$ cat src/rtl/exe_iter_stage.sv
// exe_iter_stage
// Execute stage of the ARM32 pipeline: single-cycle ALU plus an iterative
// radix-2^RADIX_BITS multiplier for MUL/MLA. ID hands over operations through
// a valid/ready handshake; results leave through the registered EXE/MEM
// interface. NZCV flags live inside this stage.
//
// Ports
//   clk, rst        clock, synchronous active-high reset
//   flush           kills the in-flight multiply and any op offered this cycle
//   in_valid        operation offered          in_ready  stage can accept (IDLE)
//   exe_cmd, S      opcode, update-flags       WB_EN, dest  carried to output
//   val1, val2, acc operands (acc = Ra for MLA)
//   out_valid       registered result valid    alu_res   registered result
//   dest_out        registered destination     WB_EN_out write-back, 0 on bubbles
//   status          {N,Z,C,V}
module exe_iter_stage #(
  parameter int XLEN       = 32,
  parameter int RADIX_BITS = 2
) (
  input  logic            clk,
  input  logic            rst,
  input  logic            flush,
  input  logic            in_valid,
  output logic            in_ready,
  input  logic [3:0]      exe_cmd,
  input  logic            S,
  input  logic            WB_EN,
  input  logic [3:0]      dest,
  input  logic [XLEN-1:0] val1,
  input  logic [XLEN-1:0] val2,
  input  logic [XLEN-1:0] acc,
  output logic            out_valid,
  output logic [XLEN-1:0] alu_res,
  output logic [3:0]      dest_out,
  output logic            WB_EN_out,
  output logic [3:0]      status
);

  localparam int ITER = XLEN / RADIX_BITS;
  localparam int CW   = (ITER > 1) ? $clog2(ITER) : 1;

  localparam logic [0:0] S_IDLE = 1'b0;
  localparam logic [0:0] S_BUSY = 1'b1;

  localparam logic [3:0] OP_ADD = 4'b0010;
  localparam logic [3:0] OP_ADC = 4'b0011;
  localparam logic [3:0] OP_SUB = 4'b0100;
  localparam logic [3:0] OP_SBC = 4'b0101;
  localparam logic [3:0] OP_AND = 4'b0110;
  localparam logic [3:0] OP_ORR = 4'b0111;
  localparam logic [3:0] OP_EOR = 4'b1000;
  localparam logic [3:0] OP_MVN = 4'b1001;
  localparam logic [3:0] OP_MUL = 4'b1100;
  localparam logic [3:0] OP_MLA = 4'b1101;

  // control / multiplier state
  logic [0:0]      state_q, state_d;
  logic [CW-1:0]   cnt_q, cnt_d;
  logic [XLEN-1:0] mcand_q, mcand_d;    // val1 pre-shifted by k*R
  logic [XLEN-1:0] mplier_q, mplier_d;  // val2 consumed from the bottom
  logic [XLEN-1:0] acc_q, acc_d;
  logic [XLEN-1:0] psum_q, psum_d;
  logic            mla_q, mla_d;
  logic            s_q, s_d;
  logic            wb_q, wb_d;
  logic [3:0]      dst_q, dst_d;

  // output registers
  logic            ov_q, ov_d;
  logic [XLEN-1:0] res_q, res_d;
  logic [3:0]      dout_q, dout_d;
  logic            wbo_q, wbo_d;
  logic [3:0]      st_q, st_d;

  logic            accept, is_mul, last;
  logic            arith, cin, c_out, v_out;
  logic [XLEN-1:0] b_eff, alu_r, pp, psum_nxt, mul_fin;
  logic [XLEN:0]   alu_sum;

  assign in_ready = (state_q == S_IDLE);
  assign accept   = in_valid & in_ready & ~flush;
  assign is_mul   = (exe_cmd == OP_MUL) || (exe_cmd == OP_MLA);
  assign last     = (cnt_q == CW'(ITER - 1));

  // Subtraction is a + ~b + carry-in, so C comes out as NOT borrow directly.
  always_comb begin
    b_eff = val2;
    cin   = 1'b0;
    arith = 1'b0;
    case (exe_cmd)
      OP_ADD: arith = 1'b1;
      OP_ADC: begin arith = 1'b1; cin = st_q[1]; end
      OP_SUB: begin arith = 1'b1; b_eff = ~val2; cin = 1'b1; end
      OP_SBC: begin arith = 1'b1; b_eff = ~val2; cin = st_q[1]; end
      default: ;
    endcase
    alu_sum = {1'b0, val1} + {1'b0, b_eff} + {{XLEN{1'b0}}, cin};
    c_out   = alu_sum[XLEN];
    v_out   = (val1[XLEN-1] == b_eff[XLEN-1]) && (alu_sum[XLEN-1] != val1[XLEN-1]);
    case (exe_cmd)
      OP_ADD, OP_ADC, OP_SUB, OP_SBC: alu_r = alu_sum[XLEN-1:0];
      OP_AND:  alu_r = val1 & val2;
      OP_ORR:  alu_r = val1 | val2;
      OP_EOR:  alu_r = val1 ^ val2;
      OP_MVN:  alu_r = ~val2;
      default: alu_r = val2;
    endcase
  end

  // One radix digit per cycle; the multiplicand is kept pre-shifted so the
  // partial product needs no variable shifter. Truncation to XLEN is implicit.
  assign pp       = mcand_q * XLEN'(mplier_q[RADIX_BITS-1:0]);
  assign psum_nxt = psum_q + pp;
  assign mul_fin  = psum_nxt + (mla_q ? acc_q : '0);

  always_comb begin
    state_d  = state_q;
    cnt_d    = cnt_q;
    mcand_d  = mcand_q;
    mplier_d = mplier_q;
    acc_d    = acc_q;
    psum_d   = psum_q;
    mla_d    = mla_q;
    s_d      = s_q;
    wb_d     = wb_q;
    dst_d    = dst_q;
    ov_d     = 1'b0;
    wbo_d    = 1'b0;
    res_d    = res_q;
    dout_d   = dout_q;
    st_d     = st_q;
    if (state_q == S_IDLE) begin
      if (accept && is_mul) begin
        state_d  = S_BUSY;
        cnt_d    = '0;
        psum_d   = '0;
        mcand_d  = val1;
        mplier_d = val2;
        acc_d    = acc;
        mla_d    = (exe_cmd == OP_MLA);
        s_d      = S;
        wb_d     = WB_EN;
        dst_d    = dest;
      end else if (accept) begin
        ov_d   = 1'b1;
        wbo_d  = WB_EN;
        res_d  = alu_r;
        dout_d = dest;
        if (S)
          st_d = {alu_r[XLEN-1], (alu_r == '0),
                  arith ? c_out : st_q[1], arith ? v_out : st_q[0]};
      end
    end else if (flush) begin
      // flush wins even over the completing cycle
      state_d = S_IDLE;
      cnt_d   = '0;
    end else begin
      psum_d   = psum_nxt;
      cnt_d    = cnt_q + CW'(1);
      mcand_d  = mcand_q << RADIX_BITS;
      mplier_d = mplier_q >> RADIX_BITS;
      if (last) begin
        state_d = S_IDLE;
        cnt_d   = '0;
        ov_d    = 1'b1;
        wbo_d   = wb_q;
        res_d   = mul_fin;
        dout_d  = dst_q;
        if (s_q)
          st_d = {mul_fin[XLEN-1], (mul_fin == '0), st_q[1:0]};
      end
    end
  end

  always_ff @(posedge clk) begin
    if (rst) begin
      state_q  <= S_IDLE;
      cnt_q    <= '0;
      mcand_q  <= '0;
      mplier_q <= '0;
      acc_q    <= '0;
      psum_q   <= '0;
      mla_q    <= 1'b0;
      s_q      <= 1'b0;
      wb_q     <= 1'b0;
      dst_q    <= '0;
      ov_q     <= 1'b0;
      res_q    <= '0;
      dout_q   <= '0;
      wbo_q    <= 1'b0;
      st_q     <= '0;
    end else begin
      state_q  <= state_d;
      cnt_q    <= cnt_d;
      mcand_q  <= mcand_d;
      mplier_q <= mplier_d;
      acc_q    <= acc_d;
      psum_q   <= psum_d;
      mla_q    <= mla_d;
      s_q      <= s_d;
      wb_q     <= wb_d;
      dst_q    <= dst_d;
      ov_q     <= ov_d;
      res_q    <= res_d;
      dout_q   <= dout_d;
      wbo_q    <= wbo_d;
      st_q     <= st_d;
    end
  end

  assign out_valid = ov_q;
  assign alu_res   = res_q;
  assign dest_out  = dout_q;
  assign WB_EN_out = wbo_q;
  assign status    = st_q;

endmodule

$ cat config.mk
export PLATFORM = ihp-sg13g2
export DESIGN_NAME = exe_iter_stage
export DESIGN_NICKNAME = d
export VERILOG_FILES = /design/src/rtl/exe_iter_stage.sv
export SDC_FILE = /design/constraint.sdc
export NUM_CORES = 1
export LEC_CHECK = 0
export BUFFER_PORTS_ARGS = -buffer_cell sg13g2_buf_2
export CAP_MARGIN = 20
export CORE_MARGIN = 18
export CORE_UTILIZATION = 45
export DETAILED_ROUTE_END_ITERATION = 8
export GPL_TIMING_DRIVEN = 0
export PLACE_DENSITY_LB_ADDON = 0.15
export SLEW_MARGIN = 20
export SYNTH_ARGS = -nofsm -noshare
export SYNTH_HDL_FRONTEND = slang
export SYNTH_SLANG_ARGS = --single-unit
$ cat constraint.sdc
create_clock -name clk -period 4.56 [get_ports clk]
set_input_delay 0.912 -clock clk [delete_from_list [all_inputs] [get_ports clk]]
set_output_delay 0.912 -clock clk [all_outputs]
set_load 0.01 [all_outputs]
==> flow_metrics.py, run 1 <==
metrics = {
    "drt": {
        "drtPass1Iterations": 8,
        "ant_nets": 0,
        "drt-initial-drc-count": 2108,
        "drt_wl_total_mm": 125,
        "vias": 26800,
        "avgRoutedWirePerCell_um": 30.4,
        "post-route-drc-count": 0,
        "vias_per_cell": 6.52,
    },
    "global_route": {
        "grt_pass1_wl_mm": 180,
        "grt.total_usage_pct": 14.2,
        "grt.overflow.total": 0,
        "first_global_vias": 24900,
        "grt_max_degree": 17,
        "antenna_found_initial": 0,
    },
    "run": {
        "max_cap_violations": 0,
    },
    "sta": {
        "report.final.slew_viol_count": 0,
        "fmaxAchievable_mhz": 223,
        "maxSlewHeadroom_pct": 84.9,
        "worst_pin_slew_ns": 0.380,
        "setup_viol": 0,
        "fin_ws_ns": 0.0664,
        "hold_ws_ns": 0.291,
        "fin_crit_sh_pct": 98.5,
        "period_minus_slack_ns": 4.49,
        "finalHoldViolations": 0,
        "skew_ns": 0.0100,
        "fanout_violations": 1,
    },
    "cells_and_area": {
        "num_antenna_cells": 0,
        "drive_gt1_share_pct": 9.69,
        "fin_util_pct": 55.2,
        "instances_no_fill": 4116,
        "nets": 4218,
        "postLayoutCellArea_um2": 47400,
        "syn2layout_area_growth_pct": 20.7,
    },
    "min_path": {
        "whs_path_depth": 2,
        "min_from": "alu_res[25]$_SDFFE_PP0P_",
        "hold_path_class": "flip-flop to flip-flop",
        "holdPathEnd": "alu_res[25]$_SDFFE_PP0P_",
    },
    "power_and_ir_drop": {
        "power.switching_mw": 1.18,
        "ir_drop_mv": 6.06,
        "leakage_nw": 2600,
        "p_int_mw": 4.08,
        "power_density_nw_per_um2": 111,
        "power_frac_comb_pct": 15.1,
        "p_clk_share_pct": 42.4,
        "p_sw_share_pct": 22.5,
        "p_seq_share_pct": 42.5,
    },
    "cts": {
        "ctsHtreeMaxLevel": 5,
        "cts_hold_buf": 0,
        "root_buffer": "buf_16",
        "ctsLongestPathBuffers": 3,
        "clock-sinks": 182,
        "insertion_delay_ns": 0.30,
        "cts_buffers": 49,
        "cts_tree": "built",
        "clk_pin_slew_worst_paths_ns": 0.02,
    },
    "placement": {
        "gp_congestion": 0.510,
        "dpl.hpwl_mm": 102,
        "dpl-instance-area_um2": 43100,
        "port_buffers": 92,
        "pre_cts_slack_ns": -1.40,
        "dp.cells": 3902,
    },
    "setup_path": {
        "regToRegSetupSlack_ns": 0.07,
        "crit_type": "flip-flop to flip-flop",
        "crit_path_end_kind": "flip-flop",
        "worstPathRequired_ns": 4.73,
        "r2r_start": "mplier_q[1]$_SDFFE_PP0P_",
        "reg2reg_to": "status[3]$_SDFFE_PP0P_",
        "cp_slowest_stage_delay_ns": 0.26,
        "cp-start-kind": "flip-flop",
        "cp_max_fo": 8,
        "ff2ff_path_depth": 34,
        "worst_path_max_delay_cell": "nor4_2",
        "worst_ep_arrival_time_ns": 4.66,
    },
    "synth": {
        "syn_inst": 3402,
        "yosys.area.top_type": "dfrbpq_1",
        "synth.top_cell.area_share_pct": 22.7,
        "synth_flop_cell": "dfrbpq_1",
        "yosysWarnings": 1,
        "synth_area_um2": 39300,
        "synth-seq-cells": 182,
        "synthTopCellsByCount": "407 x nand2_1, 397 x nor2_1, 382 x buf_1, 297 x a21oi_1, 252 x o21ai_1",
        "syn_avg_cell_area_um2": 11.6,
        "synth_area_leaders": "dfrbpq_1 23%, nand2_1 7.5%, xnor2_1 7.4%",
        "yosysMostFrequentCell": "nand2_1",
        "ys_seq_area_share_pct": 22.7,
        "synth_cell_types": 38,
    },
    "floorplanning": {
        "num_rows": 77,
        "die_w_um": 332,
        "ios": 153,
        "initial_core_util_pct": 45.7,
        "nWellTaps": 0,
        "die_h_um": 332,
        "dieArea_um2": 110000,
        "fp.coreArea_um2": 85900,
    },
    "status": {
        "violations": "fanout limit",
        "status": "finished with violations",
    },
}
metrics by stage:
step	power, mW	setup TNS [ns]
4_1_cts	5.22	0
3_3_place_gp	2.94	-2.44
6_report	5.26	0
2_1_floorplan	2.73	0
3_5_place_dp	2.99	-12.01
5_1_grt	5.41	-0.489
power by group through the flow:
| stage | clock network, mW | registers, mW | logic [mW] |
|---|---|---|---|
| after CTS | 2.23 | 2.23 | 0.754 |
| final | 2.23 | 2.23 | 0.797 |
| after global routing | 2.30 | 2.24 | 0.867 |
| after detailed placement | 0 | 2.25 | 0.736 |
| after global placement | 0 | 2.25 | 0.689 |
| after floorplan | 0 | 2.25 | 0.482 |
state kept, by name, indices dropped and copies added (netlist names), 32 cells and up:
register / flops
acc_q: 32
alu_res: 32
mcand_q: 32
mplier_q: 32
psum_q: 32
worst max path at each step:
| stage | from | endpoint | slack [ns] | cells after the start |
|---|---|---|---|---|
| after floorplan | exe_cmd[2] | status[2]$_SDFFE_PP0P_ | 0.52 | 26 |
| after global placement | exe_cmd[3] | status[2]$_SDFFE_PP0P_ | -0.73 | 24 |
| after detailed placement | exe_cmd[2] | status[2]$_SDFFE_PP0P_ | -1.40 | 31 |
| after CTS | exe_cmd[2] | status[3]$_SDFFE_PP0P_ | 0.003 | 32 |
| after global routing | mplier_q[1]$_SDFFE_PP0P_ | status[2]$_SDFFE_PP0P_ | -0.17 | 34 |
| final | mplier_q[1]$_SDFFE_PP0P_ | status[3]$_SDFFE_PP0P_ | 0.07 | 34 |
layout by cell type (no fill, tap or decap), types with 90 or more instances in the layout:
cell and instances:
inv_1 108, tiehi 182, xnor2_1 200, buf_2 198, o21ai_1 252, buf_1 680
a22oi_1 90, dfrbpq_1 179, nand2_1 399, nor3_1 130, a21oi_1 276, nor2_1 393
a221oi_1 135, nand3_1 133
cell type report:
type,instances,area [µm²]
clock buffers,49,2220
tie cells,182,1320
inverters,101,555
multi-input cells,2659,26500
clock inverters,10,54.4
plain buffers,444,3710
flip-flops and latches,182,8920
fillers,5200,38500
repair buffers,489,4170
cells by family (layout without fill, tap and decap cells):
kind of cell | after synthesis | after routing | synth area share, %
compound gates | 838 | 838 | 22.2
xor+xnor | 271 | 271 | 10.0
flops | 182 | 182 | 22.7
simple gates | 1531 | 1531 | 33.3
mux | 19 | 19 | 0.877
buf+inv | 560 | 1093 | 10.9
other cells | 1 | 182 | 0.0185
routing by layer:
layer   vias up  global-route usage [%]  wire length [µm]
Metal5        -                       0               173
Metal4       28                    2.00             13000
Metal3     1356                    22.5             54800
Metal2    12400                    33.5             57100
Metal1    13000                       -                 -
critical path, delay by kind of cell, from the launching register on:
family	cells	cell delay, ns
AOI/OAI and AO/OA	13	1.80
buffers and inverters	13	1.24
DFF	1	0.20
and+or+nand+nor	8	1.13
timing repair:
action / CTS / global route
pin swaps: 46 / 125
endpoints found under the hold margin: 0 / 0
setup buffers: 47 / 124
resized for setup: 65 / 118
endpoints found under the setup margin: 23 / 13
Note: power is estimated with default switching activity, not from simulation.
==> run 2: changes to the inputs <==
==> constraint.sdc (replaced) <==
create_clock -name clk -period 5.3 [get_ports clk]
set_input_delay 1.06 -clock clk [delete_from_list [all_inputs] [get_ports clk]]
set_output_delay 1.06 -clock clk [all_outputs]
set_load 0.01 [all_outputs]
==> flow_metrics.py, run 2 (same netlist as run 1, synthesis figures left out) <==
metrics = {
    "status": {
        "status": "finished with violations",
        "violations": "fanout limit",
    },
    "placement": {
        "pre_cts_slack_ns": -0.808,
        "dpl.hpwl_mm": 102,
        "gp_congestion": 0.510,
        "port_buffers": 92,
    },
    "setup_path": {
        "r2r_start": "mla_q$_SDFFE_PP0P_",
        "crit_type": "primary input to flip-flop",
        "ff2ff_path_depth": 24,
        "worst_path_max_delay_cell": "and4_1",
        "cp_slowest_stage_delay_ns": 0.21,
        "cp-start-kind": "primary input",
        "cp_max_fo": 8,
        "reg2reg_to": "status[2]$_SDFFE_PP0P_",
        "worstPathRequired_ns": 5.46,
        "worst_ep_arrival_time_ns": 5.24,
        "regToRegSetupSlack_ns": 0.24,
        "cp_common_cell": "buf_1",
        "crit_path_end_kind": "flip-flop",
    },
    "power_and_ir_drop": {
        "power_frac_comb_pct": 14.6,
        "p_seq_share_pct": 42.7,
        "ir_drop_mv": 6.77,
        "p_sw_share_pct": 22.4,
        "p_int_mw": 3.49,
        "total_power_mw": 4.50,
        "p_clk_share_pct": 42.7,
        "power_density_nw_per_um2": 98.6,
        "leakage_nw": 2680,
        "power.switching_mw": 1.01,
    },
    "global_route": {
        "grt_max_degree": 17,
        "grt_pass1_wl_mm": 179,
        "use_metal4_pct": 1.99,
        "grtUsagemetal2_pct": 33.1,
        "first_global_vias": 24700,
        "metal3_usage_pct": 22.4,
        "grt.overflow.total": 0,
        "top_usage_layer": "Metal2",
        "antenna_found_initial": 0,
        "grt.total_usage_pct": 14.1,
    },
    "cells_and_area": {
        "layout_commonest_cell": "buf_1",
        "nets": 4076,
        "syn2layout_area_growth_pct": 16.1,
        "num_antenna_cells": 0,
        "final_cell_mix": "600 x buf_1, 405 x nand2_1, 395 x nor2_1",
        "drive_gt1_share_pct": 6.92,
    },
    "sta": {
        "skew_ns": 0.0103,
        "finalHoldViolations": 0,
        "period_minus_slack_ns": 5.08,
        "fin_ws_ns": 0.216,
        "maxSlewHeadroom_pct": 84.3,
        "fmaxAchievable_mhz": 197,
        "fin_crit_sh_pct": 95.9,
        "worst_pin_slew_ns": 0.394,
        "setup_viol": 0,
        "fanout_violations": 1,
        "report.final.slew_viol_count": 0,
    },
    "min_path": {
        "min_from": "alu_res[25]$_SDFFE_PP0P_",
        "holdPathEnd": "alu_res[25]$_SDFFE_PP0P_",
        "hold_path_class": "flip-flop to flip-flop",
        "whs_path_depth": 2,
    },
    "floorplanning": {
        "nWellTaps": 0,
        "dieArea_um2": 110000,
        "die_w_um": 332,
        "initial_core_util_pct": 45.7,
        "die_h_um": 332,
        "num_rows": 77,
        "ios": 153,
        "fp.coreArea_um2": 85900,
    },
    "drt": {
        "drt-initial-drc-count": 2127,
        "vias_per_cell": 6.60,
        "post-route-drc-count": 0,
        "vias": 26200,
        "ant_nets": 0,
        "drtPass1Iterations": 5,
        "avgRoutedWirePerCell_um": 30.8,
        "drt_wl_total_mm": 122,
    },
    "cts": {
        "cts_hold_buf": 0,
        "ctsHtreeMaxLevel": 5,
        "clk_pin_slew_worst_paths_ns": 0.02,
        "cts_tree": "built",
        "clock-sinks": 182,
        "cts_buffers": 49,
        "ctsLongestPathBuffers": 3,
        "insertion_delay_ns": 0.30,
        "root_buffer": "buf_16",
    },
    "run": {
        "max_cap_violations": 0,
    },
}
## run 2: cell count changes in the layout (fill, tap and decap cells not counted), sizes merged
cell	change
buf	-142
## run 2: how the worst max path moves through the flow
stage / to / start / cells after the start
final: status[2]$_SDFFE_PP0P_ / exe_cmd[2] / 30
after CTS: status[2]$_SDFFE_PP0P_ / mplier_q[1]$_SDFFE_PP0P_ / 34
after detailed placement: status[2]$_SDFFE_PP0P_ / exe_cmd[2] / 31
after global placement: status[2]$_SDFFE_PP0P_ / exe_cmd[3] / 24
after global routing: status[2]$_SDFFE_PP0P_ / exe_cmd[2] / 32
after floorplan: status[2]$_SDFFE_PP0P_ / exe_cmd[2] / 26
## run 2: cell type report
| type | count | area [µm²] |
|---|---|---|
| fill | 5323 | 40300 |
| multi-input combinational | 2659 | 26200 |
| sequential | 182 | 8920 |
| buffer | 458 | 3720 |
| timing repair buffer | 333 | 2660 |
| clock buffer | 49 | 2220 |
| tie | 182 | 1320 |
| inverter | 101 | 550 |
| clock inverter | 10 | 54.4 |
## run 2: metrics by stage
step | TNS, ns | hold WS (ns) | utilization (%) | area [µm²] | instances
6_report | 0 | 0.291 | 53.1 | 45600 | 3974
5_1_grt | -0.0134 | 0.307 | 53.1 | 45600 | 3974
4_1_cts | 0 | 0.293 | 52.8 | 45400 | 3961
3_5_place_dp | -2.19 | 0.287 | 50.2 | 43100 | 3902
3_3_place_gp | -0.141 | 0.285 | 48.2 | 41400 | 3675
2_1_floorplan | 0 | 0.277 | - | 40600 | 3583
## run 2: per-layer routing
metal / vias up / routed length (µm)
Metal1: 12700 / -
Metal2: 12200 / 56100
Metal3: 1305 / 54300
Metal4: 25 / 11600
Metal5: - / 238
## run 2: power groups by stage
| stage | clock network, mW | registers (mW) | logic [mW] |
|---|---|---|---|
| final | 1.92 | 1.92 | 0.658 |
| after global routing | 1.98 | 1.92 | 0.718 |
| after CTS | 1.92 | 1.92 | 0.636 |
| after detailed placement | 0 | 1.94 | 0.633 |
| after global placement | 0 | 1.94 | 0.593 |
| after floorplan | 0 | 1.93 | 0.415 |
## run 2: what timing repair did
| action | 4_1_cts | 5_1_grt |
|---|---|---|
| setup buffers | 0 | 14 |
| cloned | 0 | 0 |
| pin swaps | 0 | 16 |
| endpoints found under the setup margin | 4 | 5 |
| gates resized for setup | 7 | 24 |
## run 2: worst max-delay path, delay by kind of cell
family | cells | cell delay [ns]
simple gates | 12 | 1.78
xor+xnor | 2 | 0.20
buf+inv | 13 | 1.80
compound gates | 3 | 0.39
==> run 3: changes to the inputs <==
--- a/config.mk
+++ b/config.mk
@@ -8,10 +8,12 @@
 export BUFFER_PORTS_ARGS = -buffer_cell sg13g2_buf_2
 export CAP_MARGIN = 20
 export CORE_MARGIN = 18
-export CORE_UTILIZATION = 45
+export CORE_UTILIZATION = 65
 export DETAILED_ROUTE_END_ITERATION = 8
 export GPL_TIMING_DRIVEN = 0
+export HOLD_SLACK_MARGIN = 0.06
 export PLACE_DENSITY_LB_ADDON = 0.15
+export SETUP_SLACK_MARGIN = 0.15
 export SLEW_MARGIN = 20
 export SYNTH_ARGS = -nofsm -noshare
 export SYNTH_HDL_FRONTEND = slang
==> flow_metrics.py, run 3 (same netlist as run 1, synthesis figures left out) <==
metrics = {
    "setup_path": {
        "crit_type": "primary input to flip-flop",
        "worstPathRequired_ns": 5.55,
        "crit_path_end_kind": "flip-flop",
        "worst_ep_arrival_time_ns": 5.32,
        "cp_common_cell": "buf_2",
        "cp-start-kind": "primary input",
        "critPathTopFamily": "simple AND/OR/NAND/NOR gates",
        "crit_buf_inv": 13,
        "worst_path_max_delay_cell": "nand4_1",
        "cp_slowest_stage_delay_ns": 0.23,
        "cp_max_fo": 8,
    },
    "cts": {
        "clock-sinks": 182,
        "cts_buffers": 49,
        "ctsHtreeMaxLevel": 5,
        "ctsLongestPathBuffers": 3,
        "insertion_delay_ns": 0.40,
        "root_buffer": "buf_8",
        "clk_pin_slew_worst_paths_ns": 0.03,
        "cts_tree": "built",
    },
    "cells_and_area": {
        "nets": 4092,
        "layout_commonest_cell": "buf_1",
        "fin_util_pct": 75.9,
        "final_cell_mix": "605 x buf_1, 405 x nand2_1, 395 x nor2_1",
        "fillCellCount": 2842,
        "syn2layout_area_growth_pct": 14.6,
        "num_antenna_cells": 0,
        "postLayoutCellArea_um2": 45100,
        "register_area_um2": 8920,
        "multiInputGateArea_um2": 26200,
        "drive_gt1_share_pct": 7.27,
    },
    "run": {
        "max_cap_violations": 0,
    },
    "sta": {
        "maxSlewHeadroom_pct": 81.7,
        "finalHoldViolations": 0,
        "period_minus_slack_ns": 5.07,
        "setup_viol": 0,
        "grt_setup_unrepaired": "no",
        "worst_pin_slew_ns": 0.459,
        "fanout_violations": 1,
        "skew_ns": 0.0288,
        "fmaxAchievable_mhz": 197,
        "fin_crit_sh_pct": 95.6,
        "report.final.slew_viol_count": 0,
    },
    "placement": {
        "gp_congestion": 0.559,
        "dpl.hpwl_mm": 99.7,
        "dpl-instance-area_um2": 43100,
        "port_buffers": 92,
    },
    "floorplanning": {
        "fp.coreArea_um2": 59300,
        "initial_core_util_pct": 66.2,
        "nWellTaps": 0,
        "dieArea_um2": 79500,
        "ios": 153,
        "die_w_um": 282,
        "num_rows": 64,
        "die_h_um": 282,
    },
    "status": {
        "status": "finished with violations",
        "violations": "fanout limit",
    },
    "power_and_ir_drop": {
        "total_power_mw": 3.98,
        "ir_drop_mv": 2.96,
        "leakage_nw": 1130,
        "power_density_nw_per_um2": 88.4,
    },
    "min_path": {
        "hold_path_class": "flip-flop to flip-flop",
    },
    "drt": {
        "vias_per_cell": 6.97,
        "avgRoutedWirePerCell_um": 30.1,
        "drt_wl_total_mm": 120,
        "drtPass1Iterations": 5,
        "post-route-drc-count": 0,
        "vias": 27800,
        "ant_nets": 0,
        "drt-initial-drc-count": 3419,
    },
    "global_route": {
        "first_global_vias": 25100,
        "grt_pass1_wl_mm": 178,
        "antenna_found_initial": 0,
        "grt.overflow.total": 0,
        "grt.total_usage_pct": 19.1,
        "grt_max_degree": 17,
    },
}
run 3: cell types whose count changed in the layout (fill, tap and decap cells not counted), moves of 3 or more:
cell,delta
buf_1,+5
buf_16,-33
buf_2,+12
buf_8,+32
nor4_1,-3
nor4_2,+3
run 3: final timing paths:
kind	start	to	slack [ns]	depth (start not counted)
max reg2reg	mplier_q[1]$_SDFFE_PP0P_	status[2]$_SDFFE_PP0P_	0.28	32
max	exe_cmd[2]	status[2]$_SDFFE_PP0P_	0.23	30
min reg2reg	alu_res[25]$_SDFFE_PP0P_	alu_res[25]$_SDFFE_PP0P_	0.29	2
min	alu_res[25]$_SDFFE_PP0P_	alu_res[25]$_SDFFE_PP0P_	0.29	2
run 3: layout make-up:
type	instances	share of cell area, %
plain buffers	459	8.28
clock buffers	49	3.34
clock inverters	10	0.121
inverters	101	1.22
multi-input cells	2659	58.2
flip-flops and latches	182	19.8
tie cells	182	2.93
repair buffers	348	6.15
run 3: metal layers:
metal | GRT usage (%) | wire, µm | up-vias
Metal1 | - | - | 12700
Metal3 | 27.6 | 48700 | 2523
Metal2 | 46.0 | 50100 | 12500
Metal4 | 5.46 | 20200 | 116
Metal5 | 0.137 | 831 | -
run 3: worst register-to-register path, delay by kind of cell (launching register included):
kind	cells	stage delay, ns
xor gates and xnor gates	2	0.30
DFF	1	0.23
and+or+nand+nor	12	2.03
AOI/OAI and AO/OA	7	0.84
buffers and inverters	11	1.48
run 3: repair_timing:
item | CTS | global route
cloned | 0 | 0
endpoints found under the setup margin | 4 | 6
setup buffers | 2 | 27
hold endpoints to repair | 0 | 0
pin swaps | 4 | 30
resized for setup | 7 | 38
hold buffers | 0 | 0
run 3: through the flow:
step | TNS, ns | cells | hold WS [ns] | setup slack (ns)
3_3_place_gp | 0 | 3675 | 0.285 | 0.152
4_1_cts | 0 | 3963 | 0.293 | 0.169
6_report | 0 | 3990 | 0.295 | 0.233
5_1_grt | 0 | 3990 | 0.310 | 0.0343
2_1_floorplan | 0 | 3583 | 0.277 | 1.11
3_5_place_dp | -1.24 | 3902 | 0.287 | -0.570
run 3: report_power, final:
part / internal, mW / switching (mW)
combinational: 0.235 / 0.434
sequential: 1.90 / 0.0129
clock: 0.903 / 0.493
